## config.mk

```make
export PLATFORM = ihp-sg13g2
export DESIGN_NAME = line_fill_engine_flat
export DESIGN_NICKNAME = d
export VERILOG_FILES = /design/src/rtl/line_fill_engine_if.sv /design/src/rtl/line_fill_engine.sv /design/src/flat_wrapper.sv
export SDC_FILE = /design/constraint.sdc
export NUM_CORES = 1
export LEC_CHECK = 0
export BUFFER_PORTS_ARGS = -buffer_cell sg13g2_buf_2
export CAP_MARGIN = 20
export CORE_MARGIN = 20
export CORE_UTILIZATION = 50
export CTS_BUF_LIST = sg13g2_buf_8
export DETAILED_ROUTE_END_ITERATION = 10
export GPL_TIMING_DRIVEN = 0
export PLACE_DENSITY = 0.79
export SYNTH_ARGS = -nofsm -noshare
export SYNTH_HDL_FRONTEND = slang
export SYNTH_SLANG_ARGS = --single-unit
```

## constraint.sdc

```tcl
create_clock -name clk -period 2.45 [get_ports clk]
set_input_delay 0.3675 -clock clk [delete_from_list [all_inputs] [get_ports clk]]
set_output_delay 0.3675 -clock clk [all_outputs]
set_load 0.01 [all_outputs]
```

## src/rtl/line_fill_engine_if.sv

```systemverilog
// rtl/line_fill_engine_if.sv - miss request, line response and memory port bundle for line_fill_engine
interface line_fill_engine_if #(
  parameter int AW = 5,
  parameter int DW = 32,
  parameter int LW = 4
);
  logic               req_valid;
  logic               req_ready;
  logic [AW-1:0]      req_addr;
  logic               req_wb;
  logic [AW-1:0]      req_wb_addr;
  logic [LW*DW-1:0]   req_wb_data;
  logic               resp_valid;
  logic               resp_ready;
  logic [LW*DW-1:0]   resp_data;
  logic [AW-1:0]      fetch_mem_raddr;
  logic               fetch_mem_ren;
  logic               fetch_mem_rready;
  logic [DW-1:0]      fetch_mem_rdata;
  logic               fetch_mem_rdata_valid;
  logic [AW-1:0]      fetch_mem_waddr;
  logic               fetch_mem_wen;
  logic               fetch_mem_wready;
  logic [DW-1:0]      fetch_mem_wdata;

  modport master (
    input  req_valid, req_addr, req_wb, req_wb_addr, req_wb_data, resp_ready,
    input  fetch_mem_rready, fetch_mem_rdata, fetch_mem_rdata_valid, fetch_mem_wready,
    output req_ready, resp_valid, resp_data,
    output fetch_mem_raddr, fetch_mem_ren, fetch_mem_waddr, fetch_mem_wen, fetch_mem_wdata
  );

  modport slave (
    output req_valid, req_addr, req_wb, req_wb_addr, req_wb_data, resp_ready,
    output fetch_mem_rready, fetch_mem_rdata, fetch_mem_rdata_valid, fetch_mem_wready,
    input  req_ready, resp_valid, resp_data,
    input  fetch_mem_raddr, fetch_mem_ren, fetch_mem_waddr, fetch_mem_wen, fetch_mem_wdata
  );
endinterface

```

## src/rtl/line_fill_engine.sv

```systemverilog
// rtl/line_fill_engine.sv - victim writeback then line refill engine for the fetch_mem port
// Optional LINE_FILL_CWF_EN: critical-word-first read order (wraps within the line).
module line_fill_engine #(
  parameter int mem_depth  = 32,
  parameter int data_width = 32,
  parameter int line_words = 4
) (
  input  logic              clk,
  input  logic              rst_n,
  line_fill_engine_if.master bus
);
  localparam int AW = $clog2(mem_depth);
  localparam int OW = $clog2(line_words);

  typedef enum logic [2:0] {S_IDLE, S_WB, S_RD, S_DRAIN, S_RESP} state_t;

  state_t                        r_state, w_next;
  logic [AW-1:0]                 r_base, r_wb_base;
  logic [OW-1:0]                 r_beat, r_pipe_idx;
  logic                          r_pipe_vld;
  logic [OW:0]                   r_cap_cnt;
  logic [line_words*data_width-1:0] r_wb_data, r_resp_data;
  logic [OW-1:0]                 w_start, w_rd_idx;
  logic                          w_req_hs, w_wr_hs, w_rd_hs, w_capture, w_last_beat, w_cap_done;

  assign w_req_hs    = bus.req_valid & bus.req_ready;
  assign w_wr_hs     = bus.fetch_mem_wen & bus.fetch_mem_wready;
  assign w_rd_hs     = bus.fetch_mem_ren & bus.fetch_mem_rready;
  assign w_capture   = bus.fetch_mem_rdata_valid & r_pipe_vld;
  assign w_last_beat = (r_beat == OW'(line_words - 1));
  assign w_cap_done  = ((r_cap_cnt + (OW+1)'(w_capture)) == (OW+1)'(line_words));
  assign w_rd_idx    = w_start + r_beat;

`ifdef LINE_FILL_CWF_EN
  logic [OW-1:0] r_start;
  always_ff @(posedge clk or negedge rst_n) begin
    if (!rst_n)
      r_start <= '0;
    else if (w_req_hs)
      r_start <= bus.req_addr[OW-1:0];
  end
  assign w_start = r_start;
`else
  assign w_start = '0;
`endif

  always_ff @(posedge clk or negedge rst_n) begin
    if (!rst_n)
      r_state <= S_IDLE;
    else
      r_state <= w_next;
  end

  always_comb begin
    w_next = r_state;
    case (r_state)
      S_IDLE:  if (w_req_hs) w_next = bus.req_wb ? S_WB : S_RD;
      S_WB:    if (w_wr_hs && w_last_beat) w_next = S_RD;
      S_RD:    if (w_rd_hs && w_last_beat) w_next = S_DRAIN;
      S_DRAIN: if (w_cap_done) w_next = S_RESP;
      S_RESP:  if (bus.resp_ready) w_next = S_IDLE;
      default: w_next = S_IDLE;
    endcase
  end

  always_comb begin
    bus.req_ready     = 1'b0;
    bus.resp_valid    = 1'b0;
    bus.fetch_mem_ren = 1'b0;
    bus.fetch_mem_wen = 1'b0;
    case (r_state)
      S_IDLE:  bus.req_ready     = 1'b1;
      S_WB:    bus.fetch_mem_wen = 1'b1;
      S_RD:    bus.fetch_mem_ren = 1'b1;
      S_RESP:  bus.resp_valid    = 1'b1;
      default: ;
    endcase
  end

  // One beat counter serves both phases; it wraps to 0 after the last writeback beat.
  always_ff @(posedge clk or negedge rst_n) begin
    if (!rst_n) begin
      r_base      <= '0;
      r_wb_base   <= '0;
      r_wb_data   <= '0;
      r_beat      <= '0;
      r_cap_cnt   <= '0;
      r_pipe_vld  <= 1'b0;
      r_pipe_idx  <= '0;
      r_resp_data <= '0;
    end else begin
      if (w_req_hs) begin
        r_base    <= bus.req_addr & ~AW'(line_words - 1);
        r_wb_base <= bus.req_wb_addr & ~AW'(line_words - 1);
        r_wb_data <= bus.req_wb_data;
        r_beat    <= '0;
        r_cap_cnt <= '0;
      end else begin
        if (w_wr_hs || w_rd_hs)
          r_beat <= r_beat + 1'b1;
        if (w_capture)
          r_cap_cnt <= r_cap_cnt + 1'b1;
      end
      r_pipe_vld <= w_rd_hs;
      if (w_rd_hs)
        r_pipe_idx <= w_rd_idx;
      if (w_capture)
        r_resp_data[r_pipe_idx*data_width +: data_width] <= bus.fetch_mem_rdata;
    end
  end

  assign bus.fetch_mem_raddr = r_base | AW'(w_rd_idx);
  assign bus.fetch_mem_waddr = r_wb_base | AW'(r_beat);
  assign bus.fetch_mem_wdata = r_wb_data[r_beat*data_width +: data_width];
  assign bus.resp_data       = r_resp_data;

endmodule
```

## src/flat_wrapper.sv

```systemverilog
// flat-port wrapper written by rule: the top's interface ports become plain ports
module line_fill_engine_flat 
#(
  parameter int mem_depth  = 32,
  parameter int data_width = 32,
  parameter int line_words = 4
)
  (clk, rst_n, bus_req_valid, bus_req_addr, bus_req_wb, bus_req_wb_addr, bus_req_wb_data, bus_resp_ready, bus_fetch_mem_rready, bus_fetch_mem_rdata, bus_fetch_mem_rdata_valid, bus_fetch_mem_wready, bus_req_ready, bus_resp_valid, bus_resp_data, bus_fetch_mem_raddr, bus_fetch_mem_ren, bus_fetch_mem_waddr, bus_fetch_mem_wen, bus_fetch_mem_wdata);
  line_fill_engine_if bus_i ();
  input  logic clk;
  input  logic rst_n;
  input wire logic [$bits(bus_i.req_valid)-1:0] bus_req_valid;
  input wire logic [$bits(bus_i.req_addr)-1:0] bus_req_addr;
  input wire logic [$bits(bus_i.req_wb)-1:0] bus_req_wb;
  input wire logic [$bits(bus_i.req_wb_addr)-1:0] bus_req_wb_addr;
  input wire logic [$bits(bus_i.req_wb_data)-1:0] bus_req_wb_data;
  input wire logic [$bits(bus_i.resp_ready)-1:0] bus_resp_ready;
  input wire logic [$bits(bus_i.fetch_mem_rready)-1:0] bus_fetch_mem_rready;
  input wire logic [$bits(bus_i.fetch_mem_rdata)-1:0] bus_fetch_mem_rdata;
  input wire logic [$bits(bus_i.fetch_mem_rdata_valid)-1:0] bus_fetch_mem_rdata_valid;
  input wire logic [$bits(bus_i.fetch_mem_wready)-1:0] bus_fetch_mem_wready;
  output wire logic [$bits(bus_i.req_ready)-1:0] bus_req_ready;
  output wire logic [$bits(bus_i.resp_valid)-1:0] bus_resp_valid;
  output wire logic [$bits(bus_i.resp_data)-1:0] bus_resp_data;
  output wire logic [$bits(bus_i.fetch_mem_raddr)-1:0] bus_fetch_mem_raddr;
  output wire logic [$bits(bus_i.fetch_mem_ren)-1:0] bus_fetch_mem_ren;
  output wire logic [$bits(bus_i.fetch_mem_waddr)-1:0] bus_fetch_mem_waddr;
  output wire logic [$bits(bus_i.fetch_mem_wen)-1:0] bus_fetch_mem_wen;
  output wire logic [$bits(bus_i.fetch_mem_wdata)-1:0] bus_fetch_mem_wdata;
  assign bus_i.req_valid = bus_req_valid;
  assign bus_i.req_addr = bus_req_addr;
  assign bus_i.req_wb = bus_req_wb;
  assign bus_i.req_wb_addr = bus_req_wb_addr;
  assign bus_i.req_wb_data = bus_req_wb_data;
  assign bus_i.resp_ready = bus_resp_ready;
  assign bus_i.fetch_mem_rready = bus_fetch_mem_rready;
  assign bus_i.fetch_mem_rdata = bus_fetch_mem_rdata;
  assign bus_i.fetch_mem_rdata_valid = bus_fetch_mem_rdata_valid;
  assign bus_i.fetch_mem_wready = bus_fetch_mem_wready;
  assign bus_req_ready = bus_i.req_ready;
  assign bus_resp_valid = bus_i.resp_valid;
  assign bus_resp_data = bus_i.resp_data;
  assign bus_fetch_mem_raddr = bus_i.fetch_mem_raddr;
  assign bus_fetch_mem_ren = bus_i.fetch_mem_ren;
  assign bus_fetch_mem_waddr = bus_i.fetch_mem_waddr;
  assign bus_fetch_mem_wen = bus_i.fetch_mem_wen;
  assign bus_fetch_mem_wdata = bus_i.fetch_mem_wdata;
  line_fill_engine #(.mem_depth(mem_depth), .data_width(data_width), .line_words(line_words)) u_core (.clk(clk), .rst_n(rst_n), .bus(bus_i));
endmodule
```

# --- Word level (Yosys, flattened, before mapping) ---
# Index checks and enable logic that the tools add are counted.
word_totals:
  reg_bits: 273
  output_inout_bits: 174
op_classes:
  n_addsub: 4
  n_eq_ne: 11
  n_shift: 3
  n_mux: 16
  bitwise: 6
  reduce_logical: 7
op_table:
  columns: ["cell", "n"]
  rows:
  - ["$bwmux 128", 1]
  - ["$shift 32x34->128 const A", 1]
  - ["$shiftx 128x8->32", 1]
  - ["$shiftx 32x34->128", 1]
  - ["$neg 7->34", 1]
  - ["$mux 3", 7]
  - ["$pmux 3 s5", 1]
  - ["$or 5x2->5", 2]
  - ["$ne 2x1->1 const B", 4]
  - ["$eq 3x2->1 const B", 2]
  - ["$eq 3x3->1 const B", 2]
  - ["$mux 2", 3]
  - ["$reduce_and 5->1", 1]
  - ["$and 1x1->1", 4]
  - ["$mux 1", 4]
  - ["$reduce_bool 2->1", 2]
  - ["$add 3x1->3", 1]
  - ["$add 3x1->3 const B", 1]
  - ["$eq 3x1->1 const B", 1]
  - ["$logic_not 3->1", 1]
  - ["$add 2x1->2 const B", 1]
  - ["$eq 2x2->1 const B", 1]
  - ["$logic_and 1x1->1", 2]
  - ["$ne 2x2->1 const B", 1]
  - ["$logic_or 1x1->1", 1]

# --- Logic depth before layout (Yosys ltp) ---
# Gate-level depths: netlist (run 1).
depth:
  word_depth: 6
  depth_mapped: 6
  ltp_nobuf: 4

# --- Worst setup path after synthesis (run 1) ---
# No wires, ideal clock.
synth_path:
  kind: "register to output"
  start: "reg u_core.r_beat[0]"
  end: "out bus_fetch_mem_wdata[10]"
  t_arrival_ns: 0.890
  required_time_ns: 2.082
  slack_ns: 1.193
  path_stages_with_launch: 4
  path_cell_list: "dfrbpq_1 buf_2 buf_2 mux4_1"
synth_via:
  elab_chain_len: 1
synth_lines:
  columns: ["element", "line_no", "source"]
  rows:
  - ["start: declaration", "line_fill_engine.sv:19", "logic [OW-1:0] r_beat, r_pipe_idx;"]
  - ["start signal: assignment", "line_fill_engine.sv:100", "r_beat <= r_beat + 1'b1;"]
  - ["$shiftx 128x8->32", "line_fill_engine.sv:114", "assign bus.fetch_mem_wdata = r_wb_data[r_beat*data_width +: data_width];"]
  - ["end: declaration", "flat_wrapper.sv:29", "output wire logic [$bits(bus_i.fetch_mem_wdata)-1:0] bus_fetch_mem_wdata;"]
# No other way between the ends.

# --- Worst setup path in the final report (run 1) ---
layout_path:
  start: "reg u_core.r_beat[0]"
  end: "out bus_fetch_mem_wdata[17]"
# Same word-level chain as after synthesis.

==> results_dict.tcl, run 1 <==
set metrics [dict create \
    detailroute.via_count 7009 \
    cts-resized-gates 0 \
    netlist_area_mm2 0.0207 \
    seq_area_frac_synth_pct 64.7 \
    weighted_congestion_at_the_end_of_routability_driven_global_placement 0.598 \
    final.setup.worst_slack_ns 0.168 \
    preCtsSetupSlack_ns 0.454 \
    port-buffer-count 347 \
    grtUsageTotal_pct 10.1 \
    placedInstanceArea_mm2 0.0244 \
    synthDominantCellAreaShare_pct 64.7 \
    ant_nets 0 \
    cts_root_buffer "buf_8" \
    wl_per_cell_um 40.4 \
    yosys.cell_types.count 29 \
    cp.required_ns 2.08 \
    max_slew_margin_pct 81.9 \
    detail_route.iter0.violations 259 \
    timing.hold.worst.class "input port to register" \
    hold_slack_ns 0.267 \
    synth.area.top_cells "dfrbpq_1 (65%), mux2_1 (23%), mux4_1 (5.9%), buf_8 (2.4%), buf_2 (0.48%)" \
    top_level_ports 352 \
    cts_max_level 3 \
    total_leakage_power_nw 1160 \
    well_tap_count 0 \
    final-hold-violation-count 0 \
    pins_over_their_fanout_limit 0 \
    postSynthNetCount 846 \
    metal3_wirelength_um 23600 \
    wl_metal2_um 22600 \
    netlist.top_cell.by_area "dfrbpq_1" \
    cts-buffers-inserted 44 \
    timing.final.crit_share_pct 93.2 \
    post_cts_setup_buffer_count 0 \
    hold_buffers 0 \
    die_y_um 243 \
    floorplan.initialDensity_pct 50.8 \
    netlist_top_cells_count "dfrbpq_1 (273), mux2_1 (265), mux4_1 (32)" \
    totalNegativeSetupSlack_ns 0 \
    dp_hpwl_um 37500 \
    syn_inst 668 \
    floorplan.die.width_um 243 \
    timing.fmax_mhz 438 \
    grt_overflow_total 0 \
    grt_pass1_vias 7986 \
    dominantRegCellSynth "dfrbpq_1" \
    ratio_of_total_power_to_cell_area_mw_per_mm2 651 \
    maximum_number_of_pins_on_one_net_before_global_route_repair 9 \
    maxSlewViolCount 0 \
    peakVddDrop_uv 10100 \
    final_period_minus_worst_setup_slack_ns 2.28 \
    ctsLongestPathBuffers 3 \
    total_power_w 0.0167 \
    final-setup-viol-count 0 \
    number_of_search_and_repair_iterations_in_the_first_detailed_routing_pass 4 \
    path_class "register to primary output" \
    count_of_nets_after_finishing 1324 \
    die_area_mm2 0.0592 \
    endpoint_type_of_the_worst_setup_path "primary output" \
    fin_area_mm2 0.0256 \
    n_antenna_cell 0 \
    core_region_area_mm2 0.0407 \
    yosysMostFrequentCell "dfrbpq_1" \
    yosys_register_bits 273 \
    rows 53 \
    post_route_cells_drive_above_1_share_pct 38.1 \
    clock_transition_at_path_regs_ns 0.03 \
    grt_first_pass_wirelength_um 66200 \
    avgViaCountPerCell 6.09 \
    synth_area_per_cell_um2 30.9 \
    max-cap-violations 0 \
    yosys_warnings 1 \
    antenna_found_initial 0 \
    cts_sinks 273 \
    drt_drc_violations_left 0 \
    metal4RoutedLength_um 287 \
    timing.critical_path.fanout_max 8 \
    startpoint_type "register" \
    rsz0062_at_grt "false" \
    skew_ns 0.00984 \
    route.final.wire_length_um 46500 \
    status "complete, no violations" \
    tritoncts_clock_tree "built" \
    syn2layout_area_growth_pct 23.9 \
    clkLatencyLatePin_ns 0.28 \
    data_arrival_time_of_the_critical_path_ns 1.91 \
    worst_slew_pin_slew_ns 0.453 \
]
cell families after synthesis:
logic type	Yosys count	share of synthesized area (%)
muxes	297	29.2
buffers and inverters	51	3.67
xor gates and xnor gates	3	0.211
and+or+nand+nor	33	1.64
AOI/OAI and AO/OA	11	0.544
DFF	273	64.7
stage by stage:
step / util, % / std cells
5_1_grt: 62.9 / 1151
2_1_floorplan: - / 668
6_report: 62.9 / 1151
3_3_place_gp: 58.5 / 1015
3_5_place_dp: 60.0 / 1100
4_1_cts: 62.9 / 1151
worst max-delay path: stages, from the launching register on:
cell and delay (ns):
dfrbpq_1 0.22, buf_2 0.12, buf_1 0.27, buf_2 0.20, buf_1 0.37, mux4_1 0.36, buf_2 0.11
path summary, 6_finish.rpt:
kind	slack (ns)	cells after the start	to	start
worst max-delay path	0.17	6	bus_fetch_mem_wdata[17]	u_core.r_beat[0]
worst min-delay path	0.27	3	u_core.r_state[2]	bus_resp_ready
worst max register to register	0.62	9	u_core.r_wb_data[27]	u_core.r_state[0]
worst min register to register	0.30	2	u_core.r_cap_cnt[2]	u_core.r_cap_cnt[2]
max in group asynchronous	0.99	6	u_core.r_base[3]	rst_n
min in group asynchronous	0.49	2	u_core.r_wb_data[85]	rst_n
power breakdown:
part	internal [W]	switching, W
sequential	0.00882	0.000727
combinational	0.00271	0.00182
clock	0.00148	0.00111
state kept, by name, summed over array words and instances, names as in the netlist:
signal and flops:
u_core.r_state 3, u_core.r_pipe_idx 2, u_core.r_cap_cnt 3, u_core.r_wb_data 128
u_core.r_beat 2, u_core.r_base 3, u_core.r_pipe_vld 1, u_core.r_wb_base 3
u_core.bus.resp_data 128
layout make-up:
type / instances / area, um^2
Buffer: 45 / 726
Clock buffer: 49 / 1160
Clock inverter: 2 / 23.6
Fill cell: 1827 / 15100
Inverter: 6 / 32.7
Multi-Input combinational cell: 344 / 6520
Sequential cell: 273 / 13400
Timing Repair Buffer: 432 / 3760
cells in the final DEF, fill, tap and decap left out, drive strengths merged, types with 5 or more instances in the layout:
cell	count
buf	526
dfrbpq	273
mux2	265
mux4	32
inv	8
nor3	7
and2	5
a21oi	5
nand2	5
layer usage:
layer | track usage (%) | up-vias | part of all wire (%)
Metal5 | 0 | - | 0
Metal4 | 0.0968 | 0 | 0.62
Metal2 | 22.3 | 3314 | 49
Metal1 | - | 3661 | -
Metal3 | 18.4 | 34 | 51
No activity file was read; power rests on OpenSTA's default activity.
==> inputs of run 2 (changes only) <==
Settings changed: HOLD_SLACK_MARGIN set to 0.05, RECOVER_POWER set to 25, SKIP_LAST_GASP set to 1.
==> run 2 against run 1 <==
Effect of this change: die area is the same; count of clock-buffer cells in the layout is the same; first-iteration DRC count grew 3.9%; non-clock buffer count is the same; cell count is the same; combinational power shrank 3%; sequential share of layout area grew 0.35 points; register-to-register slack lost 0.13 ns; final area shrank 0.66%; clock skew is essentially flat; clock power is essentially flat; total power shrank 0.88%; largest cell class unchanged.
==> results_dict.tcl, run 2 (synthesis gave the netlist of run 1 again) <==
set metrics [dict create \
    data_arrival_time_of_the_critical_path_ns 1.92 \
    grtUsageTotal_pct 10.1 \
    cts-buffers-inserted 44 \
    power.sequential.fraction_pct 57.7 \
    status "complete, no violations" \
    weighted_congestion_at_the_end_of_routability_driven_global_placement 0.598 \
    path_class "register to primary output" \
    detailroute.via_count 7024 \
    timing.final.crit_share_pct 93.3 \
    power.combinational.fraction_pct 26.6 \
    totalNegativeSetupSlack_ns 0 \
    endpoint_type_of_the_worst_setup_path "primary output" \
    layout_commonest_cell "dfrbpq_1" \
    most_used_cells_in_the_layout_excluding_fill_and_tap_cells "dfrbpq_1 (273), buf_2 (265), mux2_1 (265), buf_1 (186), buf_8 (70)" \
    wl_metal2_um 22500 \
    pins_over_their_fanout_limit 0 \
    cts-resized-gates 0 \
    post_cts_setup_buffer_count 0 \
    rsz0062_at_grt "false" \
    tritoncts_clock_tree "built" \
    cp.required_ns 2.08 \
    port-buffer-count 347 \
    final_util_pct 62.5 \
    total_leakage_power_nw 1160 \
    route.final.wire_length_um 46300 \
    dp_hpwl_um 37500 \
    metal4RoutedLength_um 260 \
    rows 53 \
    antenna_found_initial 0 \
    cts_root_buffer "buf_8" \
    floorplan.initialDensity_pct 50.8 \
    n_antenna_cell 0 \
    area_occupied_by_multi_input_gates_mm2 0.00652 \
    die_y_um 243 \
    power.clock.fraction_pct 15.7 \
    cts_max_level 3 \
    wl_per_cell_um 40.2 \
    hold_buffers 0 \
    max-cap-violations 0 \
    drt_drc_violations_left 0 \
    timing.critical_path.fanout_max 8 \
    die_area_mm2 0.0592 \
    avgViaCountPerCell 6.10 \
    grt_first_pass_wirelength_um 66200 \
    top_level_ports 352 \
    cts_sinks 273 \
    startpoint_type "register" \
    max_slew_margin_pct 82.0 \
    timing.hold.worst.class "input port to register" \
    peakVddDrop_uv 10100 \
    ant_nets 0 \
    final_period_minus_worst_setup_slack_ns 2.29 \
    switchingPower_w 0.00363 \
    final-hold-violation-count 0 \
    timing.fmax_mhz 438 \
    detail_route.iter0.violations 269 \
    post_route_cells_drive_above_1_share_pct 29.9 \
    topRoutingLayerUsed "Metal4" \
    nFillCells 1890 \
    floorplan.die.width_um 243 \
    grt_overflow_total 0 \
    number_of_search_and_repair_iterations_in_the_first_detailed_routing_pass 4 \
    final-setup-viol-count 0 \
    clkLatencyLatePin_ns 0.28 \
    worst_slew_pin_slew_ns 0.451 \
    maxSlewViolCount 0 \
    well_tap_count 0 \
    grt_pass1_vias 7986 \
    skew_ns 0.00941 \
    maximum_number_of_pins_on_one_net_before_global_route_repair 9 \
    internal_power_w 0.0129 \
    clock_transition_at_path_regs_ns 0.03 \
    syn2layout_area_growth_pct 23.1 \
    core_region_area_mm2 0.0407 \
    power.share.switching_pct 22.0 \
    ctsLongestPathBuffers 3 \
    register_area_mm2 0.0134 \
    count_of_nets_after_finishing 1324 \
    ratio_of_total_power_to_cell_area_mw_per_mm2 650 \
    metal3_wirelength_um 23500 \
]
-- run 2: cell types whose count changed in the layout (fill, tap and decap cells not counted), sizes merged --
cell,previous run,this run
buf,526,525
dlygate4sd2,0,1
-- run 2: final timing paths --
check	start	end	slack, ns	depth (start not counted)
setup reg to reg	u_core.r_state[0]	u_core.r_wb_data[27]	0.49	9
max in group asynchronous	rst_n	u_core.r_wb_data[0]	0.94	6
min in group asynchronous	rst_n	u_core.r_wb_data[85]	0.55	2
hold reg to reg	u_core.r_cap_cnt[2]	u_core.r_cap_cnt[2]	0.30	2
setup / recovery	u_core.r_beat[0]	bus_fetch_mem_wdata[17]	0.16	6
hold / removal	bus_resp_ready	u_core.r_state[2]	0.27	3
-- run 2: power groups by stage --
| stage | Sequential (W) | Combinational (W) | Clock [W] |
|---|---|---|---|
| after floorplan | 0.00955 | 0.00248 | 0 |
| after global placement | 0.00962 | 0.00439 | 0 |
| after detailed placement | 0.00960 | 0.00457 | 0 |
| after CTS | 0.00956 | 0.00457 | 0.00262 |
| after global routing | 0.00970 | 0.00472 | 0.00278 |
| final | 0.00954 | 0.00439 | 0.00259 |
-- run 2: stage by stage --
step / std cells / setup WS [ns] / cell area [um^2] / total power, W / hold WS, ns
after global routing: 1151 / 0.0511 / 25400 / 0.0172 / 0.242
final: 1151 / 0.164 / 25400 / 0.0165 / 0.267
after global placement: 1015 / -1.42 / 23800 / 0.0140 / 0.294
after CTS: 1151 / 0.140 / 25600 / 0.0168 / 0.250
after floorplan: 668 / 1.19 / 20700 / 0.0120 / 0.274
after detailed placement: 1100 / 0.454 / 24400 / 0.0142 / 0.296
-- run 2: layout make-up --
cell class / instances / area share, %
Sequential cell: 273 / 52.6
Inverter: 6 / 0.128
Buffer: 45 / 2.83
Clock inverter: 2 / 0.0928
Clock buffer: 49 / 4.54
Timing Repair Buffer: 432 / 14.2
Multi-Input combinational cell: 344 / 25.6
-- run 2: routing by layer --
layer,track usage [%],up-vias
Metal5,0,-
Metal4,0.0968,0
Metal3,18.4,35
Metal2,22.3,3334
Metal1,-,3655
-- run 2: worst max-delay path, cell delays in order (launching register included) --
cell and delay (ns):
dfrbpq_1 0.22, buf_2 0.11, buf_1 0.27, buf_2 0.20, buf_1 0.37, mux4_1 0.36, buf_2 0.11
==> inputs of run 3 (changes only) <==
Settings changed: ABC_AREA set to 1, CORE_MARGIN 20 to unset.
==> run 3 against run 2 <==
Effect of this change: synthesized area grew 0.29%; first-iteration DRC count up 70%; fmax grew 10%; cell count is 28% higher; synthesized cell count is 45% higher; core utilization rose by 0.43 points; sequential cell count unchanged; sequential share of layout area is 0.36 points lower; total power grew 5.1%.
==> results_dict.tcl, run 3 <==
set metrics [dict create \
    status "complete, no violations" \
    detail_route.iter0.violations 456 \
    cts_root_buffer "buf_8" \
    maximum_number_of_pins_on_one_net_before_global_route_repair 9 \
    floorplan.initialDensity_pct 50.9 \
    grt_pass1_vias 9460 \
    register_to_register_setup_slack_ns 0.64 \
    timing.hold.worst.class "input port to register" \
    cts-resized-gates 0 \
    grt_overflow_total 0 \
    post_cts_setup_buffer_count 0 \
    route.final.wire_length_um 50500 \
    avgViaCountPerCell 6.06 \
    seq_area_frac_synth_pct 64.6 \
    worstHoldEndpoint "u_core.r_wb_data[53]" \
    regToRegEndpoint "u_core.r_wb_data[93]" \
    total_leakage_power_nw 1120 \
    yosys.cell_types.count 20 \
    placed_cells 1422 \
    rsz0062_at_grt "false" \
    cp.required_ns 2.08 \
    max_slew_margin_pct 84.5 \
    synthSimpleGateAreaFrac_pct 7.66 \
    startpoint_type "register" \
    cts_max_level 3 \
    synth_compound_gate_area_share_pct 10.5 \
    placedInstanceArea_mm2 0.0246 \
    netlist_top_cells_count "dfrbpq_1 (273), mux2_1 (134), nor2_1 (131)" \
    weighted_congestion_at_the_end_of_routability_driven_global_placement 0.610 \
    pins_over_their_fanout_limit 0 \
    peakVddDrop_uv 8240 \
    timing.final.crit_share_pct 84.6 \
    die_area_mm2 0.0569 \
    dp_hpwl_um 40800 \
    floorplan.die.width_um 239 \
    rows 53 \
    path_class "register to primary output" \
    n_antenna_cell 0 \
    timing.fmax_mhz 483 \
    grt_first_pass_wirelength_um 74600 \
    tritoncts_clock_tree "built" \
    worst_slew_pin_slew_ns 0.388 \
    fin_area_mm2 0.0256 \
    die_y_um 239 \
    synth.area.top_cells "dfrbpq_1 (65%), mux2_1 (12%), nor2_1 (4.6%), o21ai_1 (4.5%), a21oi_1 (4.3%)" \
    top_level_ports 352 \
    postSynthNetCount 1145 \
    antenna_found_initial 0 \
    yosys_register_bits 273 \
    most_used_cells_in_the_layout_excluding_fill_and_tap_cells "dfrbpq_1 (273), buf_2 (269), buf_1 (230), mux2_1 (134), nor2_1 (132)" \
    max-cap-violations 0 \
    syn_inst 967 \
    hold_buffers 0 \
    synth_area_per_cell_um2 21.4 \
    layout_commonest_cell "dfrbpq_1" \
    portion_of_netlist_area_occupied_by_mux_cells_pct 11.7 \
    data_arrival_time_of_the_critical_path_ns 1.70 \
    endpoint_type_of_the_worst_setup_path "primary output" \
    largest_family_of_logic_cells_by_synthesized_area "multiplexers" \
    worst_r2r_startpoint "u_core.r_state[2]" \
    cts_sinks 273 \
    drt_drc_violations_left 0 \
    finish.cell_count_without_fillers 1473 \
    ctsLongestPathBuffers 3 \
    final_period_minus_worst_setup_slack_ns 2.07 \
    maxSlewViolCount 0 \
    clock_transition_at_path_regs_ns 0.03 \
    detailroute.via_count 8932 \
    dominantRegCellSynth "dfrbpq_1" \
    nFillCells 2017 \
    skew_ns 0.00852 \
    well_tap_count 0 \
    netlist_area_mm2 0.0207 \
    hp-start "bus_req_wb_data[53]" \
    synthXorXnorAreaFrac_pct 0.140 \
    synthDominantCellAreaShare_pct 64.6 \
    count_of_nets_after_finishing 1646 \
    wl_per_cell_um 34.3 \
    yosys_warnings 1 \
    number_of_search_and_repair_iterations_in_the_first_detailed_routing_pass 4 \
    final-hold-violation-count 0 \
    hold-path-cell-count 2 \
    ant_nets 0 \
    cts-buffers-inserted 44 \
    ratio_of_total_power_to_cell_area_mw_per_mm2 678 \
    post_route_cells_drive_above_1_share_pct 23.4 \
    syn2layout_area_growth_pct 23.6 \
    clkLatencyLatePin_ns 0.28 \
    core_region_area_mm2 0.0407 \
    port-buffer-count 347 \
    yosysMostFrequentCell "dfrbpq_1" \
    netlist.top_cell.by_area "dfrbpq_1" \
    timing.critical_path.fanout_max 8 \
    grtUsageTotal_pct 11.5 \
    rr_worst_depth 9 \
    final-setup-viol-count 0 \
]
-- run 3: changes by cell type after synthesis, moves of 30 or more --
cell     delta
o21ai_1   +101
nand2_1    +49
a22oi_1    +30
nor2_1    +129
inv_1      +42
mux2_1    -131
a21oi_1    +93
mux4_1     -32
-- run 3: cell type report --
type / count / area [um^2] / share of cell area, %
clock buffers: 49 / 1160 / 4.51
repair buffers: 455 / 3740 / 14.6
multi-input cells: 579 / 6200 / 24.2
flip-flops and latches: 273 / 13400 / 52.2
inverters: 50 / 276 / 1.08
clock inverters: 2 / 23.6 / 0.0921
plain buffers: 65 / 833 / 3.25
-- run 3: worst max-delay path by stage --
stage / slack (ns) / cells after the start / startpoint / endpoint
after floorplan: 1.33 / 6 / u_core.r_beat[0] / bus_fetch_mem_wdata[10]
after global placement: -1.35 / 1 / rst_n / u_core.bus.resp_data[73]
after detailed placement: 0.61 / 8 / bus_req_valid / u_core.r_wb_data[96]
after CTS: 0.34 / 9 / u_core.r_beat[0] / bus_fetch_mem_wdata[2]
after global routing: 0.23 / 9 / u_core.r_beat[0] / bus_fetch_mem_wdata[2]
final: 0.38 / 8 / u_core.r_beat[0] / bus_fetch_mem_wdata[16]
-- run 3: worst max-delay path, stage by stage, from the launching register on --
cell      delay (ns)
dfrbpq_1        0.20
buf_4           0.09
buf_1           0.16
inv_1           0.22
buf_1           0.18
buf_1           0.24
nor2_1          0.07
o21ai_1         0.13
buf_2           0.12
-- run 3: cells by family after synthesis --
group / Yosys count
xor gates and xnor gates: 2
DFF: 273
and+or+nand+nor: 210
AOI/OAI and AO/OA: 233
muxes: 134
buffers and inverters: 115
-- run 3: power breakdown --
part,total [W],switching (W),internal [W]
combinational,0.00495,0.00256,0.00239
clock,0.00260,0.00112,0.00148
sequential,0.00981,0.000753,0.00906
-- run 3: stage by stage --
step	setup slack (ns)	hold WS, ns	utilization [%]	power, W	setup TNS, ns
2_1_floorplan	1.33	0.279	-	0.0125	0
3_3_place_gp	-1.35	0.277	58.7	0.0147	-349.62
3_5_place_dp	0.612	0.280	60.6	0.0150	0
4_1_cts	0.343	0.253	63.5	0.0176	0
5_1_grt	0.227	0.244	62.9	0.0181	0
6_report	0.378	0.272	62.9	0.0174	0
-- run 3: layer usage --
metal   GRT usage (%)  share of wire [%]  wire (um)  vias to the layer above
Metal1              -                  -          -                     4541
Metal2           27.2                 51      25500                     4266
Metal3           19.4                 48      24200                      125
Metal4              0                1.5        780                        0
Metal5              0                  0          0                        -
